This design was run with a modified .lib file in place of the original IHP SG13G2 PDK's. Gate delays, capacitances and power were changed (see the excerpt below), so these are not the results of the original IHP SG13G2. The PDK's .lef, .gds and wire RC files are unchanged.

==> src/rtl/adder_pipe_nbit_pkg.sv <==
// Shared ALU definitions for the pipelined addition path: slice width,
// pipeline depth derivation and the ADD/SUB opcode encoding used by the
// ALU decoder.
package adder_pipe_nbit_pkg;

    // Width of the operand slice handled by one pipeline stage.
    localparam int SLICE_W = 4;

    // Add/subtract select, shared with the ALU decoder.
    typedef enum logic {
        OP_ADD = 1'b0,
        OP_SUB = 1'b1
    } addsub_op_e;

    // Number of pipeline stages needed for an operand of the given width.
    function automatic int stage_count(input int width);
        return width / SLICE_W;
    endfunction

endpackage

==> src/rtl/adder_4bit.sv <==
// Combinational 4-bit ripple adder with carry in and carry out; one copy
// is used per pipeline stage of adder_pipe_nbit.
module adder_4bit
    import adder_pipe_nbit_pkg::*;
(
    input  logic [SLICE_W-1:0] a,
    input  logic [SLICE_W-1:0] b,
    input  logic               cin,
    output logic [SLICE_W-1:0] sum,
    output logic               cout
);

    // One extra bit on the left captures the carry out of the slice.
    assign {cout, sum} = {1'b0, a} + {1'b0, b} + {{SLICE_W{1'b0}}, cin};

endmodule

==> src/rtl/adder_pipe_nbit.sv <==
// Pipelined N-bit adder/subtractor. Each stage adds one 4-bit slice and
// registers its carry for the next stage, so the critical path is a single
// 4-bit add whatever WIDTH is. Operand slices not yet consumed are carried
// forward in shrinking delay registers; result slices already produced are
// carried forward in growing registers, so the full SUM leaves the last
// stage aligned. The whole pipe freezes when the output is stalled.
module adder_pipe_nbit
    import adder_pipe_nbit_pkg::*;
#(
    parameter int WIDTH = 16
) (
    input  logic             clk,
    input  logic             rst,
    input  logic             IN_VALID,
    output logic             IN_READY,
    input  logic [WIDTH-1:0] A,
    input  logic [WIDTH-1:0] B,
    input  logic             CIN,
    input  logic             SUB,
    output logic             OUT_VALID,
    input  logic             OUT_READY,
    output logic [WIDTH-1:0] SUM,
    output logic             COUT,
    output logic             OVF
);

    localparam int STAGES = stage_count(WIDTH);

    // Reject widths that do not split into whole slices.
    if ((WIDTH % SLICE_W) != 0 || WIDTH < SLICE_W) begin : g_width_check
        $error("adder_pipe_nbit: WIDTH must be a non-zero multiple of 4");
    end

    logic             advance;
    logic             sub_mode;
    logic [WIDTH-1:0] b_eff;
    logic             cin_eff;

    // Subtraction is A + ~B + 1; CIN only matters for addition.
    assign sub_mode = (SUB == OP_SUB);
    assign b_eff    = B ^ {WIDTH{sub_mode}};
    assign cin_eff  = sub_mode | CIN;

    // The pipe moves as a whole: either the output slot is empty or it is
    // being taken this cycle. Bubbles are shifted, never collapsed.
    assign advance  = !OUT_VALID || OUT_READY;
    assign IN_READY = advance;

    for (genvar s = 0; s < STAGES; s++) begin : g_stage
        // Operand bits still to be added, this stage's slice at the bottom.
        localparam int SRC_W = WIDTH - s * SLICE_W;
        // Result bits produced by earlier stages.
        localparam int LO_W  = s * SLICE_W;

        logic [SRC_W-1:0]        a_src;
        logic [SRC_W-1:0]        b_src;
        logic                    c_src;
        logic                    v_src;
        logic [SLICE_W-1:0]      slice_sum;
        logic                    slice_cout;
        logic [LO_W+SLICE_W-1:0] sum_nxt;
        logic [LO_W+SLICE_W-1:0] sum_q;
        logic                    c_q;
        logic                    v_q;

        if (s == 0) begin : g_src
            assign a_src   = A;
            assign b_src   = b_eff;
            assign c_src   = cin_eff;
            assign v_src   = IN_VALID;
            assign sum_nxt = slice_sum;
        end else begin : g_src
            assign a_src   = g_stage[s-1].g_dly.a_q;
            assign b_src   = g_stage[s-1].g_dly.b_q;
            assign c_src   = g_stage[s-1].c_q;
            assign v_src   = g_stage[s-1].v_q;
            assign sum_nxt = {slice_sum, g_stage[s-1].sum_q};
        end

        adder_4bit u_add (
            .a    (a_src[SLICE_W-1:0]),
            .b    (b_src[SLICE_W-1:0]),
            .cin  (c_src),
            .sum  (slice_sum),
            .cout (slice_cout)
        );

        // Stage register: valid, slice carry and the accumulated low result.
        always_ff @(posedge clk) begin
            if (rst) begin
                v_q   <= 1'b0;
                c_q   <= 1'b0;
                sum_q <= '0;
            end else if (advance) begin
                v_q   <= v_src;
                c_q   <= slice_cout;
                sum_q <= sum_nxt;
            end
        end

        // Upper operand slices wait here until their own stage is reached.
        if (SRC_W > SLICE_W) begin : g_dly
            logic [SRC_W-SLICE_W-1:0] a_q;
            logic [SRC_W-SLICE_W-1:0] b_q;

            // Delay the not-yet-added operand slices by one stage.
            always_ff @(posedge clk) begin
                if (rst) begin
                    a_q <= '0;
                    b_q <= '0;
                end else if (advance) begin
                    a_q <= a_src[SRC_W-1:SLICE_W];
                    b_q <= b_src[SRC_W-1:SLICE_W];
                end
            end
        end

        // The top slice carries the sign bits, so overflow is resolved here.
        if (s == STAGES - 1) begin : g_last
            logic ovf_nxt;
            logic ovf_q;

            assign ovf_nxt = (a_src[SLICE_W-1] == b_src[SLICE_W-1]) &&
                             (slice_sum[SLICE_W-1] != a_src[SLICE_W-1]);

            // Register signed overflow alongside the final slice.
            always_ff @(posedge clk) begin
                if (rst) begin
                    ovf_q <= 1'b0;
                end else if (advance) begin
                    ovf_q <= ovf_nxt;
                end
            end
        end
    end

    assign OUT_VALID = g_stage[STAGES-1].v_q;
    assign SUM       = g_stage[STAGES-1].sum_q;
    assign COUT      = g_stage[STAGES-1].c_q;
    assign OVF       = g_stage[STAGES-1].g_last.ovf_q;

endmodule

==> config.mk <==
export PLATFORM = ihp-sg13g2
export DESIGN_NAME = adder_pipe_nbit
export DESIGN_NICKNAME = d
export VERILOG_FILES = /design/src/rtl/adder_pipe_nbit_pkg.sv /design/src/rtl/adder_4bit.sv /design/src/rtl/adder_pipe_nbit.sv
export SDC_FILE = /design/constraint.sdc
export NUM_CORES = 1
export LEC_CHECK = 0
export ABC_CLOCK_PERIOD_IN_PS = 1400
export BUFFER_PORTS_ARGS = -buffer_cell sg13g2_buf_2
export CORE_MARGIN = 18
export CORE_UTILIZATION = 50
export CTS_CLUSTER_SIZE = 8
export DETAILED_ROUTE_END_ITERATION = 10
export GPL_TIMING_DRIVEN = 1
export LIB_FILES = /design/modified/sg13g2_stdcell_typ_1p20V_25C.lib
export PLACE_DENSITY = 0.74
export SYNTH_ARGS = -nofsm -noshare
export SYNTH_HDL_FRONTEND = slang
export SYNTH_SLANG_ARGS = --single-unit
==> constraint.sdc <==
create_clock -name clk -period 1.4 [get_ports clk]
set_clock_uncertainty 0.15 [all_clocks]
set_input_delay 0.14 -clock clk [delete_from_list [all_inputs] [get_ports clk]]
set_output_delay 0.14 -clock clk [all_outputs]
set_load 0.01 [all_outputs]
==> ihp-sg13g2_excerpts/config.mk <==
# From ihp-sg13g2/config.mk (excerpt)
# The design's config.mk overrides what is set with ?=.
export DONT_USE_CELLS += \
sg13g2_lgcp_1 \
sg13g2_sighold \
sg13g2_slgcp_1 \
sg13g2_dfrbp_2
export MIN_ROUTING_LAYER    ?= Metal2
export MAX_ROUTING_LAYER    ?= Metal5
==> ihp-sg13g2_excerpts/tech.lef <==
# From ihp-sg13g2/lef/sg13g2_tech.lef (excerpt)
LAYER Metal2
  TYPE ROUTING ;
  DIRECTION VERTICAL ;
  PITCH 0.48 ;
  WIDTH 0.20 ;
END Metal2
LAYER Metal3
  TYPE ROUTING ;
  DIRECTION HORIZONTAL ;
  PITCH 0.42 ;
  WIDTH 0.20 ;
END Metal3
LAYER Metal4
  TYPE ROUTING ;
  DIRECTION VERTICAL ;
  PITCH 0.48 ;
  WIDTH 0.20 ;
END Metal4
LAYER Metal5
  TYPE ROUTING ;
  DIRECTION HORIZONTAL ;
  PITCH 0.42 ;
  WIDTH 0.20 ;
END Metal5
# From ihp-sg13g2/lef/sg13g2_stdcell.lef (excerpt)
SITE CoreSite
  CLASS CORE ;
  SIZE 0.48 BY 3.78 ;
END CoreSite
==> ihp-sg13g2_excerpts/setRC.tcl <==
# From ihp-sg13g2/setRC.tcl (excerpt)
# Resistance in kohm and capacitance in pF, per um of wire. Final timing uses extracted values instead.
set_layer_rc -layer Metal2 -resistance 2.53519E-03 -capacitance 1.69121E-04
set_layer_rc -layer Metal3 -resistance 1.54329E-03 -capacitance 1.82832E-04
set_layer_rc -layer Metal4 -resistance 6.31424E-04 -capacitance 1.66454E-04
set_layer_rc -layer Metal5 -resistance 6.84051E-04 -capacitance 8.57431E-05
set_wire_rc -signal -resistance 2.07259E-03 -capacitance 1.73072E-04
set_wire_rc -clock -resistance 2.48603E-03 -capacitance 1.44812E-04
==> ihp-sg13g2_excerpts/modified/cells.lib <==
/* modified .lib (not the original values) */
/* An excerpt, not the whole library; the values are the modified ones that the flow read. It holds,
   for a selection of cell families, the type with the most total area after synthesis of run 1. It
   also covers part of the worst setup path after layout of run 1. Some of that path's arcs have
   their delay table, with only the index points near the path's slews and loads. Where several
   tables fit an arc's edges, the slowest sets its delay; tables that set no delay on this path are
   left out. Further tables are examples, with their first few index points only. Everything else is
   left out. */
/* /design/modified/sg13g2_stdcell_typ_1p20V_25C.lib (modified) */
library (sg13g2_stdcell_typ_1p20V_25C) {
  delay_model : table_lookup;
  capacitive_load_unit (1,pf);
  leakage_power_unit : "1pW";
  time_unit : "1ns";
  voltage_unit : "1V";
  nom_voltage : 1.2;
  power_lut_template (POWER_7x7ds1) {
    variable_1 : input_transition_time;
    variable_2 : total_output_net_capacitance;
  }
  lu_table_template (TIMING_DELAY_7x7ds1) {
    variable_1 : input_net_transition;
    variable_2 : total_output_net_capacitance;
  }
  power_lut_template (passive_POWER_7x1ds1) {
    variable_1 : input_transition_time;
  }
  cell (sg13g2_a21oi_1) {
    area : 9.072;
    cell_leakage_power : 112.187;
    pin (Y) {
      direction : "output";
      function : "!((A1*A2)+B1)";
      max_capacitance : 0.3;
      internal_power () {
        related_pin : "B1";
        rise_power (POWER_7x7ds1) {
          index_1 ("0.0186, 0.0966");
          index_2 ("0.001, 0.0234, 0.039");
          values ( \
            "0.00205045, 0.00245955, 0.00242181", \
            "0.0019961, 0.00223201, 0.00227592" \
          );
        }
      }
    }
    pin (A1) {
      direction : "input";
      capacitance : 0.00418935;
    }
    pin (A2) {
      direction : "input";
      capacitance : 0.00423879;
    }
    pin (B1) {
      direction : "input";
      capacitance : 0.00400082;
    }
  }
  cell (sg13g2_a221oi_1) {
    area : 14.5152;
    pin (Y) {
      direction : "output";
      function : "!((A1*A2)+(B1*B2)+C1)";
      max_capacitance : 0.3;
      timing () {
        related_pin : "B1";
        timing_sense : negative_unate;
        timing_type : combinational;
        when : "(A1 * !A2 * B2 * !C1)";
        cell_rise (TIMING_DELAY_7x7ds1) {
          index_1 ("0.0966, 0.174");
          index_2 ("0.001, 0.0234");
          values ( \
            "0.15141, 0.404178", \
            "0.175567, 0.436377" \
          );
        }
      }
    }
    pin (A1) {
      direction : "input";
      capacitance : 0.0041235;
    }
    pin (A2) {
      direction : "input";
      capacitance : 0.00417343;
    }
    pin (B1) {
      direction : "input";
      capacitance : 0.0040651;
    }
    pin (B2) {
      direction : "input";
      capacitance : 0.00419862;
    }
    pin (C1) {
      direction : "input";
      capacitance : 0.0039697;
    }
  }
  cell (sg13g2_and4_1) {
    area : 14.5152;
    cell_leakage_power : 139.756;
    pin (X) {
      direction : "output";
      function : "(A*B*C*D)";
      max_capacitance : 0.3;
      timing () {
        related_pin : "A";
        timing_sense : positive_unate;
        timing_type : combinational;
        cell_rise (TIMING_DELAY_7x7ds1) {
          index_1 ("0.0186, 0.0966");
          index_2 ("0.001, 0.0234, 0.039");
          values ( \
            "0.113783, 0.19665, 0.242218", \
            "0.14386, 0.227413, 0.2729" \
          );
        }
      }
    }
    pin (A) {
      direction : "input";
      capacitance : 0.00293851;
    }
    pin (B) {
      direction : "input";
      capacitance : 0.00309478;
    }
    pin (C) {
      direction : "input";
      capacitance : 0.00308908;
    }
    pin (D) {
      direction : "input";
      capacitance : 0.00309895;
    }
  }
  cell (sg13g2_buf_1) {
    area : 7.2576;
    cell_leakage_power : 55.1585;
    pin (X) {
      direction : "output";
      function : "A";
      max_capacitance : 0.3;
    }
    pin (A) {
      direction : "input";
      capacitance : 0.00226339;
    }
  }
  cell (sg13g2_buf_2) {
    area : 9.072;
    pin (X) {
      direction : "output";
      function : "A";
      max_capacitance : 0.6;
      timing () {
        related_pin : "A";
        timing_sense : positive_unate;
        timing_type : combinational;
        cell_fall (TIMING_DELAY_7x7ds1) {
          index_1 ("0.0186, 0.0966");
          index_2 ("0.001, 0.0468");
          values ( \
            "0.0622687, 0.125019", \
            "0.0992753, 0.163352" \
          );
        }
      }
    }
    pin (A) {
      direction : "input";
      capacitance : 0.00261926;
    }
  }
  cell (sg13g2_dfrbpq_1) {
    area : 48.9888;
    cell_leakage_power : 275.679;
    pin (Q) {
      direction : "output";
      function : "IQ";
      max_capacitance : 0.3;
    }
    pin (CLK) {
      direction : "input";
      capacitance : 0.00304665;
      internal_power () {
        rise_power (passive_POWER_7x1ds1) {
          index_1 ("0.0186, 0.0966, 0.174");
          values ( \
            "0.00762229, 0.00735574, 0.00737396" \
          );
        }
      }
    }
    pin (D) {
      direction : "input";
      capacitance : 0.00156158;
    }
    pin (RESET_B) {
      direction : "input";
      capacitance : 0.00559533;
    }
    ff (IQ,IQN) {
      clear : "RESET_B'";
      clocked_on : "CLK";
      next_state : "D";
    }
  }
  cell (sg13g2_dfrbpq_2) {
    area : 50.8032;
    pin (Q) {
      direction : "output";
      function : "IQ";
      max_capacitance : 0.6;
      timing () {
        related_pin : "CLK";
        timing_sense : non_unate;
        timing_type : rising_edge;
        cell_fall (TIMING_DELAY_7x7ds1) {
          index_1 ("0.0186, 0.0966, 0.174");
          index_2 ("0.001, 0.0468, 0.078");
          values ( \
            "0.220171, 0.302503, 0.348781", \
            "0.269772, 0.35201, 0.398338", \
            "0.303188, 0.385419, 0.431752" \
          );
        }
      }
    }
    pin (CLK) {
      direction : "input";
      capacitance : 0.00305697;
    }
    pin (D) {
      direction : "input";
      capacitance : 0.00156561;
    }
    pin (RESET_B) {
      direction : "input";
      capacitance : 0.00564379;
    }
    ff (IQ,IQN) {
      clear : "RESET_B'";
      clocked_on : "CLK";
      next_state : "D";
    }
  }
  cell (sg13g2_inv_1) {
    area : 5.4432;
    cell_leakage_power : 28.3514;
    pin (Y) {
      direction : "output";
      function : "!(A)";
      max_capacitance : 0.3;
      timing () {
        related_pin : "A";
        timing_sense : negative_unate;
        timing_type : combinational;
        cell_rise (TIMING_DELAY_7x7ds1) {
          index_1 ("0.0186, 0.0966, 0.174");
          index_2 ("0.001, 0.0234, 0.039");
          values ( \
            "0.0183026, 0.0755582, 0.114042", \
            "0.0354517, 0.113367, 0.153384", \
            "0.0440188, 0.143317, 0.188001" \
          );
        }
      }
    }
    pin (A) {
      direction : "input";
      capacitance : 0.00286745;
    }
  }
  cell (sg13g2_nand2_1) {
    area : 7.2576;
    cell_leakage_power : 74.746;
    pin (Y) {
      direction : "output";
      function : "!(A*B)";
      max_capacitance : 0.3;
      timing () {
        related_pin : "A";
        timing_sense : negative_unate;
        timing_type : combinational;
        cell_rise (TIMING_DELAY_7x7ds1) {
          index_1 ("0.0186, 0.0966");
          index_2 ("0.001, 0.0234, 0.039");
          values ( \
            "0.0320324, 0.122473, 0.183435", \
            "0.0616249, 0.182613, 0.24575" \
          );
        }
      }
      internal_power () {
        related_pin : "B";
        rise_power (POWER_7x7ds1) {
          index_1 ("0.0186, 0.0966");
          index_2 ("0.001, 0.0234, 0.039");
          values ( \
            "0.00182224, 0.00196007, 0.00193701", \
            "0.00167973, 0.0018329, 0.00183776" \
          );
        }
      }
    }
    pin (A) {
      direction : "input";
      capacitance : 0.00331882;
    }
    pin (B) {
      direction : "input";
      capacitance : 0.00342484;
    }
  }
  cell (sg13g2_nor2_1) {
    area : 7.2576;
    cell_leakage_power : 63.0219;
    pin (Y) {
      direction : "output";
      function : "!(A+B)";
      max_capacitance : 0.3;
    }
    pin (A) {
      direction : "input";
      capacitance : 0.00370963;
    }
    pin (B) {
      direction : "input";
      capacitance : 0.00356125;
    }
  }
  cell (sg13g2_nor2_2) {
    area : 10.8864;
    pin (Y) {
      direction : "output";
      function : "!(A+B)";
      max_capacitance : 0.3;
      timing () {
        related_pin : "A";
        timing_sense : negative_unate;
        timing_type : combinational;
        cell_rise (TIMING_DELAY_7x7ds1) {
          index_1 ("0.0186, 0.0966");
          index_2 ("0.001, 0.0234, 0.039");
          values ( \
            "0.0500311, 0.134878, 0.192481", \
            "0.0796647, 0.17386, 0.232475" \
          );
        }
      }
    }
    pin (A) {
      direction : "input";
      capacitance : 0.00708005;
    }
    pin (B) {
      direction : "input";
      capacitance : 0.00683727;
    }
  }
  cell (sg13g2_nor3_2) {
    area : 16.3296;
    pin (Y) {
      direction : "output";
      function : "!(A+B+C)";
      max_capacitance : 0.6;
      timing () {
        related_pin : "B";
        timing_sense : negative_unate;
        timing_type : combinational;
        cell_fall (TIMING_DELAY_7x7ds1) {
          index_1 ("0.174, 0.3294");
          index_2 ("0.001, 0.0468");
          values ( \
            "0.0864827, 0.205354", \
            "0.112005, 0.274027" \
          );
        }
      }
    }
    pin (A) {
      direction : "input";
      capacitance : 0.00702682;
    }
    pin (B) {
      direction : "input";
      capacitance : 0.0070172;
    }
    pin (C) {
      direction : "input";
      capacitance : 0.00679766;
    }
  }
  cell (sg13g2_o21ai_1) {
    area : 9.072;
    cell_leakage_power : 79.7832;
    pin (Y) {
      direction : "output";
      function : "!((A1+A2)*B1)";
      max_capacitance : 0.3;
      timing () {
        related_pin : "B1";
        timing_sense : negative_unate;
        timing_type : combinational;
        when : "(!A1 * A2)";
        cell_fall (TIMING_DELAY_7x7ds1) {
          index_1 ("0.0186, 0.0966");
          index_2 ("0.001, 0.0234");
          values ( \
            "0.0442721, 0.18186", \
            "0.0744121, 0.239112" \
          );
        }
      }
    }
    pin (A1) {
      direction : "input";
      capacitance : 0.00357384;
    }
    pin (A2) {
      direction : "input";
      capacitance : 0.00354104;
    }
    pin (B1) {
      direction : "input";
      capacitance : 0.00340221;
    }
  }
  cell (sg13g2_or2_1) {
    area : 9.072;
    cell_leakage_power : 64.3412;
    pin (X) {
      direction : "output";
      function : "(A+B)";
      max_capacitance : 0.3;
    }
    pin (A) {
      direction : "input";
      capacitance : 0.00283906;
    }
    pin (B) {
      direction : "input";
      capacitance : 0.00264169;
    }
  }
  cell (sg13g2_or3_1) {
    area : 12.7008;
    pin (X) {
      direction : "output";
      function : "(A+B+C)";
      max_capacitance : 0.3;
      timing () {
        related_pin : "C";
        timing_sense : positive_unate;
        timing_type : combinational;
        cell_rise (TIMING_DELAY_7x7ds1) {
          index_1 ("0.0186, 0.0966, 0.174");
          index_2 ("0.001, 0.0234");
          values ( \
            "0.0671153, 0.145801", \
            "0.11025, 0.190005", \
            "0.13735, 0.218514" \
          );
        }
      }
    }
    pin (A) {
      direction : "input";
      capacitance : 0.00298336;
    }
    pin (B) {
      direction : "input";
      capacitance : 0.00290677;
    }
    pin (C) {
      direction : "input";
      capacitance : 0.00276354;
    }
  }
  cell (sg13g2_tiehi) {
    area : 7.2576;
    cell_leakage_power : 50.5175;
    pin (L_HI) {
      direction : "output";
      function : "1";
    }
  }
  cell (sg13g2_xnor2_1) {
    area : 14.5152;
    cell_leakage_power : 109.07;
    pin (Y) {
      direction : "output";
      function : "!(A^B)";
      max_capacitance : 0.3;
      timing () {
        related_pin : "A";
        timing_sense : non_unate;
        timing_type : combinational;
        cell_rise (TIMING_DELAY_7x7ds1) {
          index_1 ("0.0186, 0.0966, 0.174");
          index_2 ("0.001, 0.0234");
          values ( \
            "0.0913854, 0.313177", \
            "0.137656, 0.367219", \
            "0.166399, 0.413897" \
          );
        }
      }
    }
    pin (A) {
      direction : "input";
      capacitance : 0.00579044;
    }
    pin (B) {
      direction : "input";
      capacitance : 0.00524096;
    }
  }
}
(results with the modified .lib)
=== Cells and area after synthesis of run 1, for the excerpt's cell types ===
{| class="wikitable"
|+ Cells by type
! cell !! count !! area of all instances (um2)
|-
| dfrbpq_1 || 97 || 4751.9
|-
| nand2_1 || 144 || 1045.1
|-
| a21oi_1 || 94 || 852.8
|-
| nor2_1 || 50 || 362.9
|-
| xnor2_1 || 24 || 348.4
|-
| buf_1 || 36 || 261.3
|-
| o21ai_1 || 16 || 145.2
|-
| a221oi_1 || 5 || 72.6
|-
| or2_1 || 8 || 72.6
|-
| inv_1 || 11 || 59.9
|-
| and4_1 || 3 || 43.5
|-
| or3_1 || 3 || 38.1
|-
| buf_2 || 3 || 27.2
|-
| tiehi || 1 || 7.3
|-
| types not in the excerpt (15) || 78 || 878.0
|-
| all cells || 573 || 8966.6
|}

=== Worst setup path after layout of run 1, arc by arc ===
Loads are pin plus wire capacitance. Wire resistance can move a delay away from a plain table lookup.

* Path type: register to register
* Clock arrival at the launching flip-flop: 0.3519 ns

{| class="wikitable"
|+ Arc by arc
! cell !! pins !! transitions !! input wire delay (ns) !! input transition (ns) !! fanout !! load capacitance (pF) !! cell delay (ns) !! output arrival (ns)
|-
| dfrbpq_2 || CLK -> Q || rise -> fall || 0.0000 || 0.0393 || 3 || 0.0198 || 0.2670 || 0.6189
|-
| buf_2 || A -> X || fall -> fall || 0.0003 || 0.0567 || 2 || 0.0130 || 0.0969 || 0.7161
|-
| nor2_2 || A -> Y || fall -> rise || 0.0002 || 0.0337 || 2 || 0.0104 || 0.0922 || 0.8085
|-
| or3_1 || C -> X || rise -> rise || 0.0001 || 0.0834 || 2 || 0.0092 || 0.1322 || 0.9408
|-
| o21ai_1 || B1 -> Y || rise -> fall || 0.0001 || 0.0578 || 3 || 0.0156 || 0.1581 || 1.0990
|-
| a221oi_1 || B1 -> Y || fall -> rise || 0.0003 || 0.1616 || 1 || 0.0086 || 0.2599 || 1.3592
|-
| nor3_2 || B -> Y || rise -> fall || 0.0001 || 0.2137 || 1 || 0.0033 || 0.0994 || 1.4587
|}

* Arrival time: 1.4587 ns
* Data required time: 1.4352 ns
* Path slack: -0.0236 ns

(results with the modified .lib)
==> run summary, run 1 <==
Pleak - 329.8 nW
Outcome - finished with violations
GRT overflow - 0
Avg Cell Area, Syn - 15.65 µm²
Setup_tns - -0.02776 ns
R2R Path Start - g_stage[0].g_dly.a_q[0]$_SDFFE_PP0P_
Number of maximum-capacitance violations - 0
Placement Setup Slack - -0.07984 ns
Max-fanout violation count - 1
Post-DP HPWL - 12130 µm
FF-to-FF path depth - 6
Layout area overhead - 34.14%
Hold Path End - g_stage[0].g_dly.b_q[11]$_SDFFE_PP0P_
Fin. max-slew vios - 0
Hold slack - 0.04224 ns
Clock Tree Root - buf_4
Placed cell area - 0.01066 mm²
RSZ-0062 raised after global routing - yes
Final worst-path cycle share - 1.017
Number of global-route vias before repair - 4573
Worst-Skew Late Latency - 0.35 ns
Crit Path Category - reg -> reg
CP Launch Type - flop
Core ar. - 0.01765 mm²
Initial DRC Count - 202
Register area - 0.004774 mm²
Final instance area - 0.01203 mm²
Clock slew at reported path FFs - 0.04 ns
Warnings, synthesis - 1
Initial antenna violation count - 0
Post-Place Cells - 789
Slew @ Worst Pin - 0.2702 ns
Drt first pass iters - 4
Min cycle time layout - 1.424 ns
Worst hold stages - 4
Layout fillers - 862
Rel. slew slack - 0.8922
Arrival time at the worst endpoint - 1.46 ns
Height of the die - 169.9 µm
VDD IR-drop max - 5.769 mV
R2R Setup Slk - -0.02 ns
Post-synth top area cell - dfrbpq_1
IO Count - 58
#FFs+latches synth - 97
Row count - 35
CTS sink count - 97
Tap cell count - 0
Die footprint - 0.02887 mm²
Register area share after synthesis - 0.5300
Die Width - 169.9 µm
Largest net degree at the start of global routing - 17
Failing checks - max-fanout violations, negative setup slack
Num CTS Buffers - 17
CTS max path bufs - 2
Synth unique cells - 29
ANT cells - 0
Yosys top cell area share - 0.5300
Required time worst endpoint - 1.44 ns
Worst min path class - in -> reg
Synth top area cells - dfrbpq_1, nand2_1, a21oi_1, nor2_1, xnor2_1
Setup violators final - 3
Via count - 4486
Placer Congestion - 0.5032
Most frequent cells in the layout - nand2_1, tiehi, a21oi_1, buf_1, dfrbpq_1
Routed WL - 16560 µm
Post-Syn Area - 0.008967 mm²
Global Route Usage Sum - 0.07992
Port buffer count - 57
Hold Vio Cnt, Final - 0
Routed len/inst - 19.06 µm
Worst setup EP type - flop
Final core utilization - 0.6813
Most common cell after layout, fill and taps aside - nand2_1
Vias per cell - 5.162
Layout Cells excl Fill - 869
First-pass GRT wire length - 26910 µm
Power after layout - 4.843 mW
CTS tree - built
Reg-to-reg endpoint - g_stage[1].sum_q[7]$_SDFFE_PP0P_
DRC - 0
Multi-input logic area - 0.003885 mm²
Synthesized netlist cell count - 573
ANT nets after route - 0
Layout cell share with drive strength beyond 1 - 0.1795
Worst Path Max Fanout - 3
Pwr/cell area - 402.7 mW/mm²
Htree depth - 4
Fin nets - 894
Hold path start - B[15]
Starting Density - 0.5079
Fmax - 702.5 MHz
Final WS setup - -0.02357 ns
-- area by class of cell --
cell class	instances	area share
Clock buffer	17	0.03258
Clock inverter	15	0.006788
Inverter	12	0.005732
Multi-Input combinational cell	421	0.3230
Sequential cell	97	0.3969
Tie cell	97	0.05853
Timing Repair Buffer	210	0.1765
-- Yosys cell counts, drive strengths merged --
cell / instances
nand4: 3
nand2: 144
and4: 3
dfrbpq: 97
nand2b: 3
nor3: 24
a21o: 5
nor2b: 5
a22oi: 4
tiehi: 1
a21oi: 94
o21ai: 16
nand3b: 3
and2: 3
xnor2: 24
nor2: 50
inv: 12
a221oi: 5
or3: 3
nand3: 9
and3: 1
or2: 8
xor2: 14
buf: 42
-- cells by family after synthesis --
family,share of synthesized area
xor+xnor,0.06151
simple gates,0.2285
other cells,0.0008094
buf+inv,0.04796
compound gates,0.1313
flops,0.5300
-- state kept, by name, indices dropped and copies added (netlist names) --
name and count:
g_stage.sum_q 24, g_stage.g_dly.b_q 24, g_stage.g_dly.a_q 24, SUM 16, g_stage.c_q 3, OVF 1
COUT 1, g_stage.v_q 3, OUT_VALID 1
-- layer usage --
layer   part of all wire  routed length [µm]  vias to the layer above  global-route usage
Metal1                 -                   -                     2453                   -
Metal5                 0                   0                        -                   0
Metal3              0.41                6857                       80              0.1183
Metal2              0.57                9367                     1953              0.2124
Metal4             0.020                 339                        0                   0
-- what timing repair did --
action | CTS | global route
setup buffers | 6 | 18
pin swaps | 4 | 34
setup endpoints to repair | 48 | 64
hold buffers | 24 | 0
resized for setup | 21 | 56
endpoints found under the hold margin | 26 | 0
-- worst max-delay path by stage --
| stage | startpoint | end | cells after the start |
|---|---|---|---|
| after floorplan | B[0] | g_stage[0].sum_q[2]$_SDFFE_PP0P_ | 6 |
| after global placement | SUB | g_stage[0].sum_q[1]$_SDFFE_PP0P_ | 7 |
| after detailed placement | OUT_VALID$_SDFFE_PP0P_ | g_stage[2].sum_q[0]$_SDFFE_PP0P_ | 6 |
| after CTS | OUT_VALID$_SDFFE_PP0P_ | g_stage[0].sum_q[3]$_SDFFE_PP0P_ | 8 |
| after global routing | OUT_VALID$_SDFFE_PP0P_ | g_stage[0].sum_q[3]$_SDFFE_PP0P_ | 8 |
| final | g_stage[0].g_dly.a_q[0]$_SDFFE_PP0P_ | g_stage[1].sum_q[7]$_SDFFE_PP0P_ | 6 |
-- worst max-delay path: stages (launching register included) --
cell	delay, ns
dfrbpq_2	0.27
buf_2	0.10
nor2_2	0.09
or3_1	0.13
o21ai_1	0.16
a221oi_1	0.26
nor3_2	0.10
-- report_power, final --
group	switching, mW	internal (mW)
clock	0.737	0.782
sequential	0.0744	2.72
combinational	0.304	0.225
(Power assumes the default switching activity.)
==> run 2, diff against run 1 <==
Settings changed: SYNTH_HIERARCHICAL from default to 1.
(results with the modified .lib)
==> run summary, run 2 <==
Outcome - finished with violations
Failing checks - max-fanout violations, negative setup slack
Warnings, synthesis - 7
Pwr/cell area - 400.6 mW/mm²
Most frequent cells in the layout - nand2_1, tiehi, dfrbpq_1, buf_2, buf_1
Most common library cells after synthesis - nand2_1, dfrbpq_1, a21oi_1, nor2_1
Largest net degree at the start of global routing - 17
ANT cells - 0
Post-synth top area cell - dfrbpq_1
Final worst-path cycle share - 1.270
Max-fanout violation count - 1
Routed WL - 16080 µm
Required time worst endpoint - 1.43 ns
Starting Density - 0.5123
Slew @ Worst Pin - 0.2958 ns
Hold path start - B[13]
R2R Setup Slk - -0.38 ns
CTS max path bufs - 2
CTS tree - built
Die Width - 171.0 µm
Busiest grt layer - Metal2
Layout area overhead - 33.58%
Yosys top cell area share - 0.5216
Critical-path top delay cell - dfrbpq_2
Clock Tree Root - buf_4
Number of maximum-capacitance violations - 0
Metal4 usage - 0
Worst path depth - 8
Synth top area cells - dfrbpq_1, nand2_1, a21oi_1, xnor2_1, xor2_1
Fin. max-slew vios - 0
Crit-path max cell delay - 0.27 ns
Most common cell after layout, fill and taps aside - nand2_1
Hold Vio Cnt, Final - 0
Worst min path class - in -> reg
Worst-Skew Late Latency - 0.35 ns
GRT overflow - 0
Clock slew at reported path FFs - 0.04 ns
GR Layer Usage Metal3 - 0.1065
GR Util Metal2 - 0.2030
Hold Path End - g_stage[0].g_dly.b_q[9]$_SDFFE_PP0P_
Port buffer count - 57
Reg-to-reg endpoint - OVF$_SDFFE_PP0P_
CP Launch Type - flop
Synth unique cells - 25
Worst Path Max Fanout - 3
Register area share after synthesis - 0.5216
Global Route Usage Sum - 0.07461
Main flop type after synthesis - dfrbpq_1
Most numerous cell in the Yosys netlist - nand2_1
Number of global-route vias before repair - 4372
Num CTS Buffers - 17
VDD IR-drop max - 5.485 mV
Die footprint - 0.02923 mm²
R2R Path Start - g_stage[2].c_q$_SDFFE_PP0P_
WP buf/inv - 1
Core ar. - 0.01778 mm²
FF-to-FF path depth - 8
Simple-Gate Fraction of Synth Area - 0.2167
Fin nets - 858
Vias per cell - 5.028
First-pass GRT wire length - 25550 µm
Avg Cell Area, Syn - 17.25 µm²
Min cycle time layout - 1.778 ns
Htree depth - 4
Post-Syn Area - 0.009110 mm²
Synthesized netlist cell count - 528
Initial antenna violation count - 0
Final core utilization - 0.6844
Setup_tns - -0.9847 ns
Height of the die - 171.0 µm
Critical path's top delay family - compound AO/OA/AOI/OAI gates
Placer Congestion - 0.4939
Tap cell count - 0
Post-DP HPWL - 12000 µm
#FFs+latches synth - 97
Crit Path Category - reg -> reg
Top Registers - g_stage.g_dly.a_q x24, g_stage.g_dly.b_q x24, g_stage.sum_q x24
Pleak - 331.4 nW
Worst setup EP type - flop
Combinational family with the most area after synthesis - simple AND/OR/NAND/NOR gates
Worst hold stages - 4
Via count - 4188
Rel. slew slack - 0.8820
Mux cell area share after synthesis - 0.001992
ANT nets after route - 0
IO Count - 58
XOR/XNOR Fraction of Synth Area - 0.07648
Layout cell share with drive strength beyond 1 - 0.2893
Setup violators final - 11
RSZ-0062 raised after global routing - yes
Fmax - 562.4 MHz
Final WS setup - -0.3782 ns
Initial DRC Count - 173
Routed len/inst - 19.30 µm
Compound-gate portion of the synthesized area - 0.1087
Worst-path cell chain - a21oi_2, nor3_2, o21ai_1, xnor2_1, buf_2, nand2b_1, mux2_1, a21oi_1
DRC - 0
CTS sink count - 97
Arrival time at the worst endpoint - 1.80 ns
Drt first pass iters - 5
Row count - 35
==> run 2: per-layer routing <==
metal / wire length [µm] / vias to the layer above
Metal4: 276 / 2
Metal2: 9670 / 1845
Metal5: 3 / -
Metal1: - / 2283
Metal3: 6126 / 58
==> run 2: worst register-to-register path: stages (launching register included) <==
cell and delay, ns:
dfrbpq_2 0.27, a21oi_2 0.12, nor3_2 0.07, o21ai_1 0.23
xnor2_1 0.25, buf_2 0.15, nand2b_1 0.09, mux2_1 0.19
a21oi_1 0.09
==> run 2: timing repair <==
item / in CTS / in global routing
hold buffers: 15 / 0
gates resized for setup: 23 / 67
endpoints found under the hold margin: 18 / 0
endpoints found under the setup margin: 10 / 75
pin swaps: 33 / 55
setup buffers: 15 / 12
==> run 2: cells by family (layout without fill, tap and decap cells) <==
| family | after synthesis | count (layout) |
|---|---|---|
| and+or+nand+nor | 234 | 234 |
| AOI/OAI and AO/OA | 106 | 106 |
| DFF | 97 | 97 |
| xor gates and xnor gates | 48 | 48 |
| buffers and inverters | 41 | 250 |
| other | 1 | 97 |
| muxes | 1 | 1 |
==> run 2: layout make-up <==
| class | instances | area (µm²) |
|---|---|---|
| clock buffers | 17 | 391.9 |
| clock inverters | 15 | 81.65 |
| fillers | 874 | 5612 |
| inverters | 7 | 50.80 |
| multi-input cells | 389 | 3859 |
| flip-flops and latches | 97 | 4774 |
| tie cells | 97 | 704.0 |
| repair buffers | 211 | 2308 |
==> run 2: report_power, final <==
part           total (mW)  internal, mW  switching, mW
clock network        1.51         0.781          0.727
logic               0.564         0.245          0.320
registers            2.80          2.73         0.0762
==> run 2: worst max-delay path by stage <==
stage | start | endpoint
after detailed placement | g_stage[2].c_q$_SDFFE_PP0P_ | OVF$_SDFFE_PP0P_
after global placement | g_stage[2].c_q$_SDFFE_PP0P_ | OVF$_SDFFE_PP0P_
after CTS | g_stage[2].g_dly.a_q[0]$_SDFFE_PP0P_ | OVF$_SDFFE_PP0P_
final | g_stage[2].c_q$_SDFFE_PP0P_ | OVF$_SDFFE_PP0P_
after global routing | g_stage[2].g_dly.a_q[0]$_SDFFE_PP0P_ | OVF$_SDFFE_PP0P_
after floorplan | SUB | g_stage[0].sum_q[3]$_SDFFE_PP0P_
==> run 2: through the flow <==
step	hold slack (ns)	instance area (µm²)	std cells	setup WS (ns)	total power, mW
after floorplan	0.1503	9869	624	-0.3021	3.137
after global placement	0.2156	10790	765	-0.2570	3.276
after detailed placement	0.2236	10800	766	-0.3612	3.299
after CTS	0.001546	11780	826	-0.3948	4.847
after global routing	0.008213	12170	833	-0.4830	5.077
final	0.01031	12170	833	-0.3782	4.875
==> run 3, diff against run 2 <==
Settings changed: ABC_AREA from default to 1.
(results with the modified .lib)
==> run summary, run 3 <==
Max-fanout violation count - 1
Hold path start - B[15]
Warnings, synthesis - 7
Most numerous cell in the Yosys netlist - nor2_1
Vias per cell - 4.814
ANT cells - 0
Busiest grt layer - Metal2
Fin nets - 871
Post-Syn Area - 0.009524 mm²
Htree depth - 4
Drt first pass iters - 4
Number of global-route vias before repair - 4423
Main flop type after synthesis - dfrbpq_1
Hold slack - 0.01456 ns
Worst-path cell chain - nor2_2, o21ai_1, nand2_1, nand2_2, nand2_2, nand3_1, nand2_2, inv_1, nand3_1, and3_1, nor2b_1
Routed len/inst - 17.93 µm
Core ar. - 0.01875 mm²
Worst setup EP type - flop
Reg-to-reg endpoint - OVF$_SDFFE_PP0P_
Layout fillers - 953
Crit-path max cell delay - 0.28 ns
Layout cell share with drive strength beyond 1 - 0.2896
CTS max path bufs - 2
Die Width - 174.0 µm
Layout area overhead - 27.26%
Tap cell count - 0
Post-DP HPWL - 11590 µm
CTS tree - built
CP Launch Type - flop
Hold Vio Cnt, Final - 0
Arrival time at the worst endpoint - 1.75 ns
Pleak - 383.5 nW
Most frequent cells in the layout - nor2_1, tiehi, buf_1, dfrbpq_1, buf_2
Clock slew at reported path FFs - 0.04 ns
Hold Path End - g_stage[0].g_dly.b_q[11]$_SDFFE_PP0P_
RSZ-0062 raised after global routing - yes
Num CTS Buffers - 17
Initial DRC Count - 157
Post-synth top area cell - dfrbpq_1
Height of the die - 174.0 µm
IO Count - 58
Failing checks - max-fanout violations, negative setup slack
Most common library cells after synthesis - nor2_1, dfrbpq_1, nor2_2, nor3_1, nand2_1
Metal4 usage - 0.002828
Via count - 4073
VDD IR-drop max - 4.423 mV
CTS sink count - 97
Worst min path class - in -> reg
Initial antenna violation count - 0
Worst hold stages - 4
GR Layer Usage Metal3 - 0.1013
Fmax - 586.1 MHz
R2R Setup Slk - -0.31 ns
Synth unique cells - 25
First-pass GRT wire length - 25600 µm
#FFs+latches synth - 97
Final WS setup - -0.3062 ns
Die footprint - 0.03028 mm²
FF-to-FF path depth - 11
Placed cell area - 0.01099 mm²
Placer Congestion - 0.5016
Setup violators final - 12
Worst-Skew Late Latency - 0.35 ns
Starting Density - 0.5080
Rel. slew slack - 0.8869
Routed WL - 15170 µm
Outcome - finished with violations
DRC - 0
GRT overflow - 0
Synthesized netlist cell count - 545
Avg Cell Area, Syn - 17.47 µm²
Global Route Usage Sum - 0.07124
Clock Tree Root - buf_4
Register area share after synthesis - 0.4990
Number of maximum-capacitance violations - 0
Critical-path top delay cell - dfrbpq_2
Row count - 36
ANT nets after route - 0
Required time worst endpoint - 1.44 ns
Top Registers - g_stage.g_dly.a_q x24, g_stage.g_dly.b_q x24, g_stage.sum_q x24
Largest net degree at the start of global routing - 17
Worst Path Max Fanout - 3
Final instance area - 0.01212 mm²
Crit Path Category - reg -> reg
Port buffer count - 57
Final worst-path cycle share - 1.219
Most common cell after layout, fill and taps aside - nor2_1
Synth top area cells - dfrbpq_1, nor2_1, nor2_2, nor3_2, nor3_1
GR Util Metal2 - 0.1924
Pwr/cell area - 414.6 mW/mm²
Slew @ Worst Pin - 0.2836 ns
Yosys top cell area share - 0.4990
CP dominant cell by count - nand2_2
Fin. max-slew vios - 0
R2R Path Start - g_stage[2].g_dly.a_q[0]$_SDFFE_PP0P_
Min cycle time layout - 1.706 ns
==> run 3: kinds of logic after synthesis <==
family,synth area share
AND/OR/NAND/NOR,0.3258
flip-flops,0.4990
buffers and inverters,0.09583
XOR/XNOR,0.06096
AO/OA/AOI/OAI,0.01772
other,0.0007620
==> run 3: critical path, delay by kind of cell, from the launching register on <==
| kind | cells | cell delay, ns |
|---|---|---|
| AOI/OAI and AO/OA | 1 | 0.19 |
| DFF | 1 | 0.28 |
| buffers and inverters | 1 | 0.04 |
| and+or+nand+nor | 9 | 0.89 |
==> run 3: how the worst max path moves through the flow <==
stage          cells past startpoint  slack [ns]                                 start                                to
3_3_place_gp                      13       -0.38                                   SUB  g_stage[0].sum_q[3]$_SDFFE_PP0P_
5_1_grt                           11       -0.52  g_stage[2].g_dly.a_q[0]$_SDFFE_PP0P_                  OVF$_SDFFE_PP0P_
4_1_cts                           11       -0.30  g_stage[2].g_dly.b_q[0]$_SDFFE_PP0P_                  OVF$_SDFFE_PP0P_
6_report                          11       -0.31  g_stage[2].g_dly.a_q[0]$_SDFFE_PP0P_                  OVF$_SDFFE_PP0P_
2_1_floorplan                     12       -0.33                                   SUB  g_stage[0].sum_q[3]$_SDFFE_PP0P_
3_5_place_dp                      12       -0.48                                   SUB  g_stage[0].sum_q[3]$_SDFFE_PP0P_
==> run 3: power breakdown <==
part	switching (mW)	internal, mW
logic	0.389	0.278
clock network	0.731	0.781
registers	0.0883	2.76
total	1.21	3.82
==> run 3: what timing repair did <==
item,CTS,global route
gates cloned,0,0
setup buffers,19,6
endpoints found under the setup margin,13,19
hold buffers,23,1
endpoints found under the hold margin,29,1
pin swaps,20,33
gates resized for setup,15,21
==> run 3: cell type report <==
cell class,count,area (µm²),area share
flip-flops and latches,97,4770,0.3936
clock inverters,15,81.65,0.006737
tie cells,97,704.0,0.05808
repair buffers,206,2032,0.1677
inverters,16,150.6,0.01243
clock buffers,17,391.9,0.03234
multi-input cells,398,3990,0.3292
==> run 3: per-layer routing <==
| layer | part of all wire | routed length [µm] |
|---|---|---|
| Metal2 | 0.59 | 8939 |
| Metal3 | 0.39 | 5867 |
| Metal4 | 0.024 | 366 |
| Metal5 | 0 | 0 |
==> run 3: per-stage QoR <==
stage | setup WS [ns] | std cells | power, mW | util | setup TNS [ns]
2_1_floorplan | -0.3309 | 641 | 3.277 | - | -1.671
3_3_place_gp | -0.3785 | 778 | 3.428 | 0.5864 | -2.668
3_5_place_dp | -0.4810 | 778 | 3.456 | 0.5864 | -3.836
4_1_cts | -0.2976 | 851 | 5.046 | 0.6431 | -2.077
5_1_grt | -0.5186 | 846 | 5.286 | 0.6465 | -4.110
6_report | -0.3062 | 846 | 5.025 | 0.6465 | -2.207
